<file path="src/rtl/oven_display_scan.sv">
// 4-digit multiplexed 7-segment driver for the oven timer's BCD MM:SS output.
// Shadow-loads the time at frame wrap so a frame never shows a torn value; flashes on timeout.
module oven_display_scan #(
    parameter int SCAN_DIV     = 50000,
    parameter int BLINK_FRAMES = 100,
    parameter int ACTIVE_LOW   = 1,
    parameter int LZ_BLANK     = 1
) (
    input  logic        clk,
    input  logic        rst,
    input  logic        time_valid,
    input  logic [15:0] time_bcd,
    input  logic        timeout,
    output logic [6:0]  seg,
    output logic        dp,
    output logic [3:0]  an,
    output logic        frame_done
);

    localparam int unsigned PW = $clog2(SCAN_DIV);
    localparam int unsigned BW = (BLINK_FRAMES > 1) ? $clog2(BLINK_FRAMES) : 1;
    localparam logic        POL = (ACTIVE_LOW != 0);
    localparam logic [PW-1:0] PRESC_LAST = PW'(SCAN_DIV - 1);
    localparam logic [BW-1:0] BLINK_LAST = BW'(BLINK_FRAMES - 1);

    logic [PW-1:0] r_presc;
    logic [1:0]    r_idx;
    logic [15:0]   r_pending;
    logic [15:0]   r_active;
    logic          r_phase;
    logic [BW-1:0] r_bcnt;
    logic [6:0]    r_seg;
    logic          r_dp;
    logic [3:0]    r_an;
    logic          r_frame_done;

    logic          w_tc;
    logic          w_wrap;
    logic [3:0]    w_nibble;
    logic [6:0]    w_seg_dec;
    logic [6:0]    w_seg;
    logic [3:0]    w_an;
    logic          w_lit;

    assign w_tc   = (r_presc == PRESC_LAST);
    assign w_wrap = w_tc && (r_idx == 2'd3);
    // Dropping timeout must re-light the very next cycle, so it bypasses the phase register.
    assign w_lit  = r_phase || !timeout;

    always_comb begin
        w_nibble = '0;
        case (r_idx)
            2'd0:    w_nibble = r_active[3:0];
            2'd1:    w_nibble = r_active[7:4];
            2'd2:    w_nibble = r_active[11:8];
            default: w_nibble = r_active[15:12];
        endcase
    end

    always_comb begin
        w_seg_dec = 7'h40;
        case (w_nibble)
            4'd0:    w_seg_dec = 7'h3F;
            4'd1:    w_seg_dec = 7'h06;
            4'd2:    w_seg_dec = 7'h5B;
            4'd3:    w_seg_dec = 7'h4F;
            4'd4:    w_seg_dec = 7'h66;
            4'd5:    w_seg_dec = 7'h6D;
            4'd6:    w_seg_dec = 7'h7D;
            4'd7:    w_seg_dec = 7'h07;
            4'd8:    w_seg_dec = 7'h7F;
            4'd9:    w_seg_dec = 7'h6F;
            default: w_seg_dec = 7'h40;
        endcase
    end

    always_comb begin
        w_seg = w_seg_dec;
        if ((LZ_BLANK != 0) && (r_idx == 2'd3) && (w_nibble == 4'd0)) begin
            w_seg = '0;
        end
        w_an = '0;
        if (w_lit) begin
            w_an[r_idx] = 1'b1;
        end
    end

    always_ff @(posedge clk) begin
        if (rst) begin
            r_presc      <= '0;
            r_idx        <= '0;
            r_pending    <= '0;
            r_active     <= '0;
            r_phase      <= 1'b1;
            r_bcnt       <= '0;
            r_seg        <= {7{POL}};
            r_dp         <= POL;
            r_an         <= {4{POL}};
            r_frame_done <= 1'b0;
        end else begin
            r_presc <= w_tc ? '0 : r_presc + 1'b1;
            if (w_tc) begin
                r_idx <= r_idx + 2'd1;
            end
            if (time_valid) begin
                r_pending <= time_bcd;
            end
            if (w_wrap) begin
                r_active <= time_valid ? time_bcd : r_pending;
            end
            if (!timeout) begin
                r_phase <= 1'b1;
                r_bcnt  <= '0;
            end else if (w_wrap) begin
                if (r_bcnt == BLINK_LAST) begin
                    r_bcnt  <= '0;
                    r_phase <= !r_phase;
                end else begin
                    r_bcnt <= r_bcnt + 1'b1;
                end
            end
            r_seg        <= w_seg ^ {7{POL}};
            r_dp         <= (r_idx == 2'd2) ^ POL;
            r_an         <= w_an ^ {4{POL}};
            r_frame_done <= w_wrap;
        end
    end

    assign seg        = r_seg;
    assign dp         = r_dp;
    assign an         = r_an;
    assign frame_done = r_frame_done;

endmodule

</file>
<file path="config.mk">
export PLATFORM = asap7
export DESIGN_NAME = oven_display_scan
export DESIGN_NICKNAME = d
export VERILOG_FILES = /design/src/rtl/oven_display_scan.sv
export SDC_FILE = /design/constraint.sdc
export NUM_CORES = 1
export LEC_CHECK = 0
export ABC_AREA = 1
export BUFFER_PORTS_ARGS = -buffer_cell BUFx2_ASAP7_75t_R
export CAP_MARGIN = 20
export CORE_MARGIN = 1
export CORE_UTILIZATION = 40
export CORNER = WC
export DETAILED_ROUTE_END_ITERATION = 8
export PLACE_DENSITY = 0.66
export SYNTH_ARGS = -nofsm -noshare
export SYNTH_HDL_FRONTEND = slang
export SYNTH_SLANG_ARGS = --single-unit
</file>
<file path="constraint.sdc">
# times in ps, capacitances in fF
create_clock -name clk -period 465 [get_ports clk]
set_input_delay 69.75 -clock clk [delete_from_list [all_inputs] [get_ports clk]]
set_output_delay 69.75 -clock clk [all_outputs]
set_load 1 [all_outputs]
</file>
======== Word level (Yosys, flattened, before mapping) ========
Memories as Yosys holds them, arrays and structs flattened.
Index checks and enable logic that the tools add are counted.
word-level totals
  bits in registers ....................... 71
  ROM bits ................................ 112
  bits of input ports ..................... 20
  memories ................................ 1
memory list
  memory           words  bits a word  rd ports  clocked after Yosys merged registers in  wr ports  RTL line  RTL
  (no name shown)  16     7            1         0                                        0         62        case (w_nibble)
operators by class
  add/subtract/negate cells ............... 3
  magnitude comparators ................... 2
  equal/unequal tests ..................... 5
  multiplexer cells ....................... 7
  bitwise gates (word level) .............. 4
  reduce and logical (&&, ||, !) cells .... 11
operators with widths
  kind                     count
  $add A16 B1 Y16 const B  1
  $eq A16 B16 Y1 const B   1
  $mux W16                 1
  $mux W7                  2
  $pmux W4 S3              1
  $add A7 B1 Y7 const B    1
  $eq A7 B7 Y1 const B     1
  $not A7 Y7               1
  $eq A2 B2 Y1 const B     2
  $logic_not A4 Y1         1
  $mux W4                  1
  $not A4 Y4               1
  $reduce_or A2 Y1         2
  $logic_and A1 B1 Y1      3
  $lt A2 B3 Y1 const B     1
  $add A2 B1 Y2 const B    1
  $demux W1 S2             1
  $eq A2 B1 Y1 const B     1
  $ge A2 B1 Y1 const B     1
  $logic_not A1 Y1         2
  $logic_not A2 Y1         1
  $not A1 Y1               2
  $reduce_and A2 Y1        1
  $logic_or A1 B1 Y1       1
  $mux W1                  1

======== Logic depth before layout (Yosys ltp) ========
Gate-level depths: netlist of the first run.
  depth after elaboration ................. 6
  depth in mapped cells ................... 10
  gate-level depth less buffers ........... 9

======== Worst setup path before layout of the first run ========
No wires, ideal clock.
  path type ............................... register -> register
  start ................................... reg r_idx[1]
  end ..................................... reg r_seg[0], in the netlist seg[0]
  arrival ................................. 377.6 ps
  required time ........................... 435.1 ps
  setup slack ............................. 57.5 ps
  cell stages (with the launch flop) ...... 11
  buffers on the path ..................... 2
  clock period less this slack ............ 407.5 ps
  cell sequence ........................... DFFHQNx1 > BUFx12f > NOR2x1 > BUFx3 > NAND2x1 > NAND2x1 > NOR2x1 > NAND2x1 > NAND2x1 > XOR2x2 > NAND2x2
on the way
  longest elaborated chain between the ends .. 6
  elaborated cells on any way between the ends .. 10
  those cells by class .................... eq/ne: 3; mux: 2; bitwise: 1; reduce/logical: 3; memory: 1
ends and longest elaborated chain
  element                                                 RTL line  RTL
  start: declaration                                      27        logic [1:0] r_idx;
  start signal: assignment                                103       r_idx <= r_idx + 2'd1;
  branches (longest 4 deep; another with $mem_v2 Z16 W7)  -
  $mux W7 *                                               79        if ((LZ_BLANK != 0) && (r_idx == 2'd3) && (w_nibble == 4'd0)) begin
  $not A7 Y7 (no source line) *                           -
  end signal: assignment                                  96        r_seg <= {7{POL}};
  end signal: assignment                                  122       r_seg <= w_seg ^ {7{POL}};
  end: declaration                                        32        logic [6:0] r_seg;
Mark *: on every way between the ends.
A chain may end at the register's enable or synchronous reset.

======== Final worst setup path of the first run ========
  start ................................... reg r_idx[0]
  end ..................................... reg r_seg[0], in the netlist seg[0]
The elaborated chain is that of the path after synthesis.

==> flow_summary.json, run 1 <==
{
  "rrSetupSlack_ps": 20,
  "drc_errors": 0,
  "sequentialPowerShare_pct": 53.2,
  "cts.reportedPaths.clkPinSlew_ps": 37,
  "end_kind": "flop",
  "total_power_mw": 0.274,
  "slew_headroom_pct": 43.8,
  "critPathKind": "reg2reg",
  "yosysWarnings": 1,
  "vias_per_cell": 5.72,
  "drt-total-wl_um": 802,
  "diodes": 0,
  "rows": 42,
  "synth.distinct_cells": 27,
  "crit_start": "r_idx[0]",
  "ys.flop_type": "DFFHQNx1",
  "r2r-start": "r_idx[0]",
  "cp_common_cell": "NOR2x1",
  "gr-total-overflow": 0,
  "final_hold_viol_count": 0,
  "critPathMaxStageDelay_ps": 102,
  "internal-power_mw": 0.210,
  "fp.dieW_um": 13.7,
  "grt_pass1_vias": 3159,
  "io_pins": 33,
  "cts.sinks": 71,
  "fin_skew_ps": 7.11,
  "swShare_pct": 22.9,
  "worst_slew_pin_slew_ps": 180,
  "ant_nets": 0,
  "endpoint": "seg[0]",
  "cts_root_buffer": "BUFx4",
  "cts_buffers": 9,
  "yosys-top-cells-count": "NOR2x1 (104), DFFHQNx1 (71), INVx1 (57)",
  "status": "finished, final reports clean",
  "portBuffers": 32,
  "vdd_drop_max_mv": 1.86,
  "post-cts-setup-buffers": 0,
  "syn_area_um2": 54.6,
  "fin_nets": 498,
  "cp.required_ps": 533,
  "first_pass_iters": 3,
  "slowest_stage": "DFFHQNx1",
  "post-place-ws_ps": 19.1,
  "cts.path.max_buffers": 2,
  "layout-drive-gt1-share_pct": 24.8,
  "grt_max_degree": 21,
  "reg2reg_to": "seg[0]",
  "power.switching_mw": 0.0626,
  "post-route-min-period_ps": 445,
  "synth-seq-cells": 71,
  "fillCellCount": 681,
  "seq_area_frac_synth_pct": 37.9,
  "synthTopCellsByArea": "DFFHQNx1 (38%), NOR2x1 (17%), NAND2x1 (5.6%)",
  "die_h_um": 13.7,
  "synthArstFlopShare_pct": 0,
  "max_cap_viol_count": 0,
  "dieArea_um2": 187,
  "setup_viol": 0,
  "place_hpwl_um": 614,
  "hold_path.class": "in2reg",
  "power_density_nw_per_um2": 4480,
  "track_usage_pct": 5.62,
  "synth_nets": 454,
  "crit_fanout": 13,
  "p_comb_share_pct": 6.8,
  "gp_congestion": 0.527,
  "slew_viol_final": 0,
  "cp_cell_sequence": "BUFx5, NAND2x1, NOR2x1, NOR2x1, NAND2x1, NOR2x1, INVx1, XOR2x2, NAND2x2",
  "grt_pass1_wl_um": 1380,
  "initialDrtViolationCount": 43,
  "start_util_pct": 41.5,
  "r2r_cells": 9,
  "fmax_ghz": 2.25,
  "yosysTopAreaCellShare_pct": 37.9,
  "worstHoldPathCells": 4,
  "insertion_delay_ps": 94,
  "cp-start-kind": "flop",
  "htree_levels": 3,
  "finalSetupTns_ps": 0,
  "yosysMostFrequentCell": "NOR2x1",
  "area_growth_pct": 11.9,
  "coreArea_um2": 132,
  "grt_setup_unrepaired": "no",
  "worstPathArrival_ps": 513,
  "setup_slack_ps": 20.0,
  "synth_top_cell_by_area": "DFFHQNx1",
  "num_vias": 3245,
  "routedWlPerCell_um": 1.41,
  "synth_area_per_cell_um2": 0.126,
  "cts_tree": "built",
  "clkPwrFrac_pct": 40.0,
  "p_leak_nw": 756,
  "syn-instance-count": 434,
  "fin_crit_sh_pct": 95.7
}
==> worst min-delay path by stage <==
stage,startpoint,endpoint,slack (ps)
2_1_floorplan,timeout,an[2],82
3_3_place_gp,r_presc[1],r_presc[1],95
3_5_place_dp,r_presc[1],r_presc[1],97
4_1_cts,timeout,an[2],3
5_1_grt,timeout,an[2],26
6_report,time_bcd[15],r_pending[15],32
==> power by group through the flow <==
| stage | clock network (mW) | registers [mW] | logic, mW |
|---|---|---|---|
| floorplan | 0 | 0.151 | 0.0136 |
| detailed placement | 0 | 0.151 | 0.0184 |
| CTS | 0.112 | 0.146 | 0.0185 |
| global placement | 0 | 0.151 | 0.0183 |
| finish | 0.109 | 0.146 | 0.0185 |
| global route | 0.116 | 0.146 | 0.0196 |
==> cell type report <==
cell class | count | area (um2) | share of cell area (%)
tap | 84 | 2.45 | 4.01
sequential | 71 | 20.7 | 33.9
multi-input combinational | 285 | 29.2 | 47.8
timing repair buffer | 49 | 3.81 | 6.23
clock buffer | 13 | 1.75 | 2.86
inverter | 62 | 2.95 | 4.82
clock inverter | 3 | 0.248 | 0.406
==> what timing repair did <==
item,4_1_cts,5_1_grt
hold endpoints to repair,0,1
gates resized for setup,0,3
setup endpoints to repair,0,17
hold buffers,0,1
==> routing by layer <==
metal | wire [um] | GRT usage [%] | part of all wire (%) | vias up
M6 | 0 | 0 | 0 | 0
M5 | 21 | 1.97 | 2.6 | 0
M4 | 39 | 2.48 | 4.9 | 25
M7 | 0 | 0 | 0 | -
M1 | - | - | - | 1439
M2 | 380 | 13.2 | 47 | 1696
M3 | 360 | 10.0 | 45 | 85
==> sequential cells by signal, summed over array words and instances (netlist names) <==
register and flops:
r_pending 16, r_presc 16, r_phase 1, r_active 16, r_bcnt 7, seg 7, an 4, dp 1
frame_done 1, r_idx 2
==> through the flow <==
step	util [%]	hold slack, ps	cell area, um2	cells
2_1_floorplan	-	81.8	54.6	434
3_3_place_gp	44.7	95.2	58.9	550
3_5_place_dp	44.7	96.7	58.9	550
4_1_cts	46.3	3.39	60.9	566
5_1_grt	46.4	26.0	61.1	567
6_report	46.4	31.7	61.1	567
==> cells by family (layout without fill, tap and decap cells) <==
logic type / count (synthesis) / after routing / share of synthesized area [%]
AOI/OAI and AO/OA: 73 / 73 / 13.7
xor gates and xnor gates: 9 / 9 / 2.64
buffers and inverters: 78 / 127 / 8.76
DFF: 71 / 71 / 37.9
and+or+nand+nor: 203 / 203 / 37.0
==> worst max-delay path, delay by kind of cell, from the launching register on <==
family | cells | cell delay, ps
simple gates | 6 | 160
flops | 1 | 102
buf+inv | 2 | 101
xor+xnor | 1 | 51
==> layout by cell type, fill, tap and decap left out, types with 8 or more instances in the layout <==
cell type | netlist | final
NOR2x1 | 104 | 103
DFFHQNx1 | 71 | 71
INVx1 | 57 | 55
BUFx2 | 8 | 44
NAND2x1 | 35 | 35
AO21x1 | 24 | 24
OA21x2 | 23 | 23
AND3x1 | 18 | 18
NAND3x1 | 17 | 17
AOI21x1 | 14 | 14
OAI21x1 | 12 | 12
AND2x2 | 10 | 10
BUFx4 | 0 | 9
XOR2x2 | 8 | 8
NOR3x1 | 8 | 8
No activity file was read; power rests on OpenSTA's default activity.
==> inputs of run 2 (changes only) <==
--- a/config.mk
+++ b/config.mk
@@ -11,6 +11,7 @@
 export CORE_MARGIN = 1
 export CORE_UTILIZATION = 40
 export CORNER = WC
+export CTS_BUF_LIST = BUFx4_ASAP7_75t_R BUFx8_ASAP7_75t_R
 export DETAILED_ROUTE_END_ITERATION = 8
 export PLACE_DENSITY = 0.66
 export SYNTH_ARGS = -nofsm -noshare
==> run 2 against run 1 <==
  * Via count is 0.46% higher
  * Global-route usage hardly changed
  * Non-clock buffer count stayed put
  * Final cell count stayed put
  * Worst setup slack better by 2.0 ps
  * Flip-flop and latch count stayed put
  * Wire length is 0.12% lower
  * Clock power is 17% lower
  * Sequential power hardly changed
  * Cell area is 0.67% lower
  * Hold slack better by 1.5 ps
  * Largest cell class unchanged
  * Highest routed layer unchanged
==> flow_summary.json, run 2 (synthesized netlist as in run 1, its figures left out) <==
{
  "status": "finished, final reports clean",
  "p_leak_nw": 746,
  "initialDrtViolationCount": 42,
  "gr-total-overflow": 0,
  "setup_viol": 0,
  "io_pins": 33,
  "hold_path.class": "in2reg",
  "track_usage_pct": 5.61,
  "r2r_cells": 9,
  "fp.dieW_um": 13.7,
  "cp_top_family": "simple AND/OR/NAND/NOR gates",
  "drt-total-wl_um": 801,
  "cts_root_buffer": "BUFx4",
  "vdd_drop_max_mv": 1.38,
  "reg2reg_to": "seg[0]",
  "cts_tree": "built",
  "slowest_stage": "DFFHQNx1",
  "power_density_nw_per_um2": 4190,
  "final_common_cell": "NOR2x1",
  "rows": 42,
  "finalSetupTns_ps": 0,
  "hp-start": "time_bcd[15]",
  "grt_max_degree": 21,
  "critPathKind": "reg2reg",
  "cts_buffers": 9,
  "cp-start-kind": "flop",
  "r2r-start": "r_idx[0]",
  "routedWlPerCell_um": 1.41,
  "design_area_um2": 60.7,
  "rrSetupSlack_ps": 22,
  "cp_common_cell": "NOR2x1",
  "gp_congestion": 0.527,
  "post-route-min-period_ps": 443,
  "final_hold_viol_count": 0,
  "fin_nets": 498,
  "dieArea_um2": 187,
  "worstPathArrival_ps": 511,
  "first_pass_iters": 2,
  "crit_fanout": 13,
  "slew_headroom_pct": 45.1,
  "diodes": 0,
  "critPathMaxStageDelay_ps": 101,
  "area_growth_pct": 11.1,
  "num_vias": 3260,
  "total_power_mw": 0.254,
  "cp_cell_sequence": "BUFx5, NAND2x1, NOR2x1, NOR2x1, NAND2x1, NOR2x1, INVx1, XOR2x2, NAND2x2",
  "insertion_delay_ps": 93,
  "grt_setup_unrepaired": "no",
  "post-cts-setup-buffers": 0,
  "worstHoldPathCells": 4,
  "fmax_ghz": 2.26,
  "vias_per_cell": 5.75,
  "die_h_um": 13.7,
  "htree_levels": 3,
  "place_hpwl_um": 614,
  "cts.sinks": 71,
  "ant_nets": 0,
  "slew_viol_final": 0,
  "layout-drive-gt1-share_pct": 24.8,
  "end_kind": "flop",
  "worst_slew_pin_slew_ps": 176,
  "finalCoreUtilization_pct": 46.1,
  "placed_cell_area_um2": 58.9,
  "portBuffers": 32,
  "max_cap_viol_count": 0,
  "cts.reportedPaths.clkPinSlew_ps": 35,
  "fin_crit_sh_pct": 95.3,
  "holdPathEnd": "r_pending[15]",
  "drc_errors": 0,
  "cts.path.max_buffers": 2,
  "timing.hold.ws_ps": 33.2,
  "start_util_pct": 41.5,
  "reg_top3": "r_active x16, r_pending x16, r_presc x16",
  "cp.required_ps": 533,
  "final_cell_mix": "NOR2x1 (103), DFFHQNx1 (71), INVx1 (55)",
  "fin_skew_ps": 6.73,
  "grt_pass1_wl_um": 1380,
  "path_buf_inv": 2,
  "grt_pass1_vias": 3151,
  "coreArea_um2": 132
}
[run 2: cell types whose count changed in the layout (fill, tap and decap cells not counted), sizes merged]
cell / previous run / this run
BUF: 62 / 60
INV: 65 / 67
[run 2: area by class of cell]
class	instances	area, um2
Tap cell	84	2.45
Inverter	62	2.95
Multi-Input combinational cell	285	29.2
Clock inverter	5	0.394
Sequential cell	71	20.7
Fill cell	683	71.0
Timing Repair Buffer	49	3.81
Clock buffer	11	1.20
[run 2: power by group]
part / internal, mW / switching [mW] / total (mW)
Clock: 0.0396 / 0.0505 / 0.0902
Combinational: 0.00757 / 0.0103 / 0.0184
Sequential: 0.144 / 0.00106 / 0.146
Total: 0.192 / 0.0619 / 0.254
[run 2: worst max-delay path by stage]
stage	startpoint	to	slack, ps	cells past startpoint
final	r_idx[0]	seg[0]	22	9
after global routing	r_idx[0]	seg[3]	2	9
after CTS	r_idx[1]	seg[3]	12	9
after detailed placement	r_presc[6]	r_active[10]	19	9
after global placement	r_idx[1]	seg[3]	25	9
after floorplan	r_idx[1]	seg[0]	58	10
[run 2: timing repair]
action / CTS / global route
setup endpoints to repair: 0 / 17
endpoints found under the hold margin: 0 / 1
hold buffers: 0 / 1
resized for setup: 0 / 3
[run 2: worst min-delay path, cell delays in order]
cell and delay [ps]:
BUFx2 24, NOR2x1 15, AO21x1 26, NOR2x1 15
[run 2: routing by layer]
layer | track usage (%) | routed length, um | part of all wire [%] | vias up
M7 | 0 | 0 | 0 | -
M6 | 0 | 0 | 0 | 0
M5 | 1.91 | 20 | 2.5 | 0
M4 | 2.43 | 41 | 5.1 | 21
M3 | 10.1 | 362 | 45 | 97
M2 | 13.2 | 377 | 47 | 1703
M1 | - | - | - | 1439
[run 2: metrics by stage]
stage               cells  setup slack, ps
CTS                   566             11.8
floorplan             434             57.5
global placement      550             25.2
finish                567             22.1
detailed placement    550             19.1
global route          567             1.63
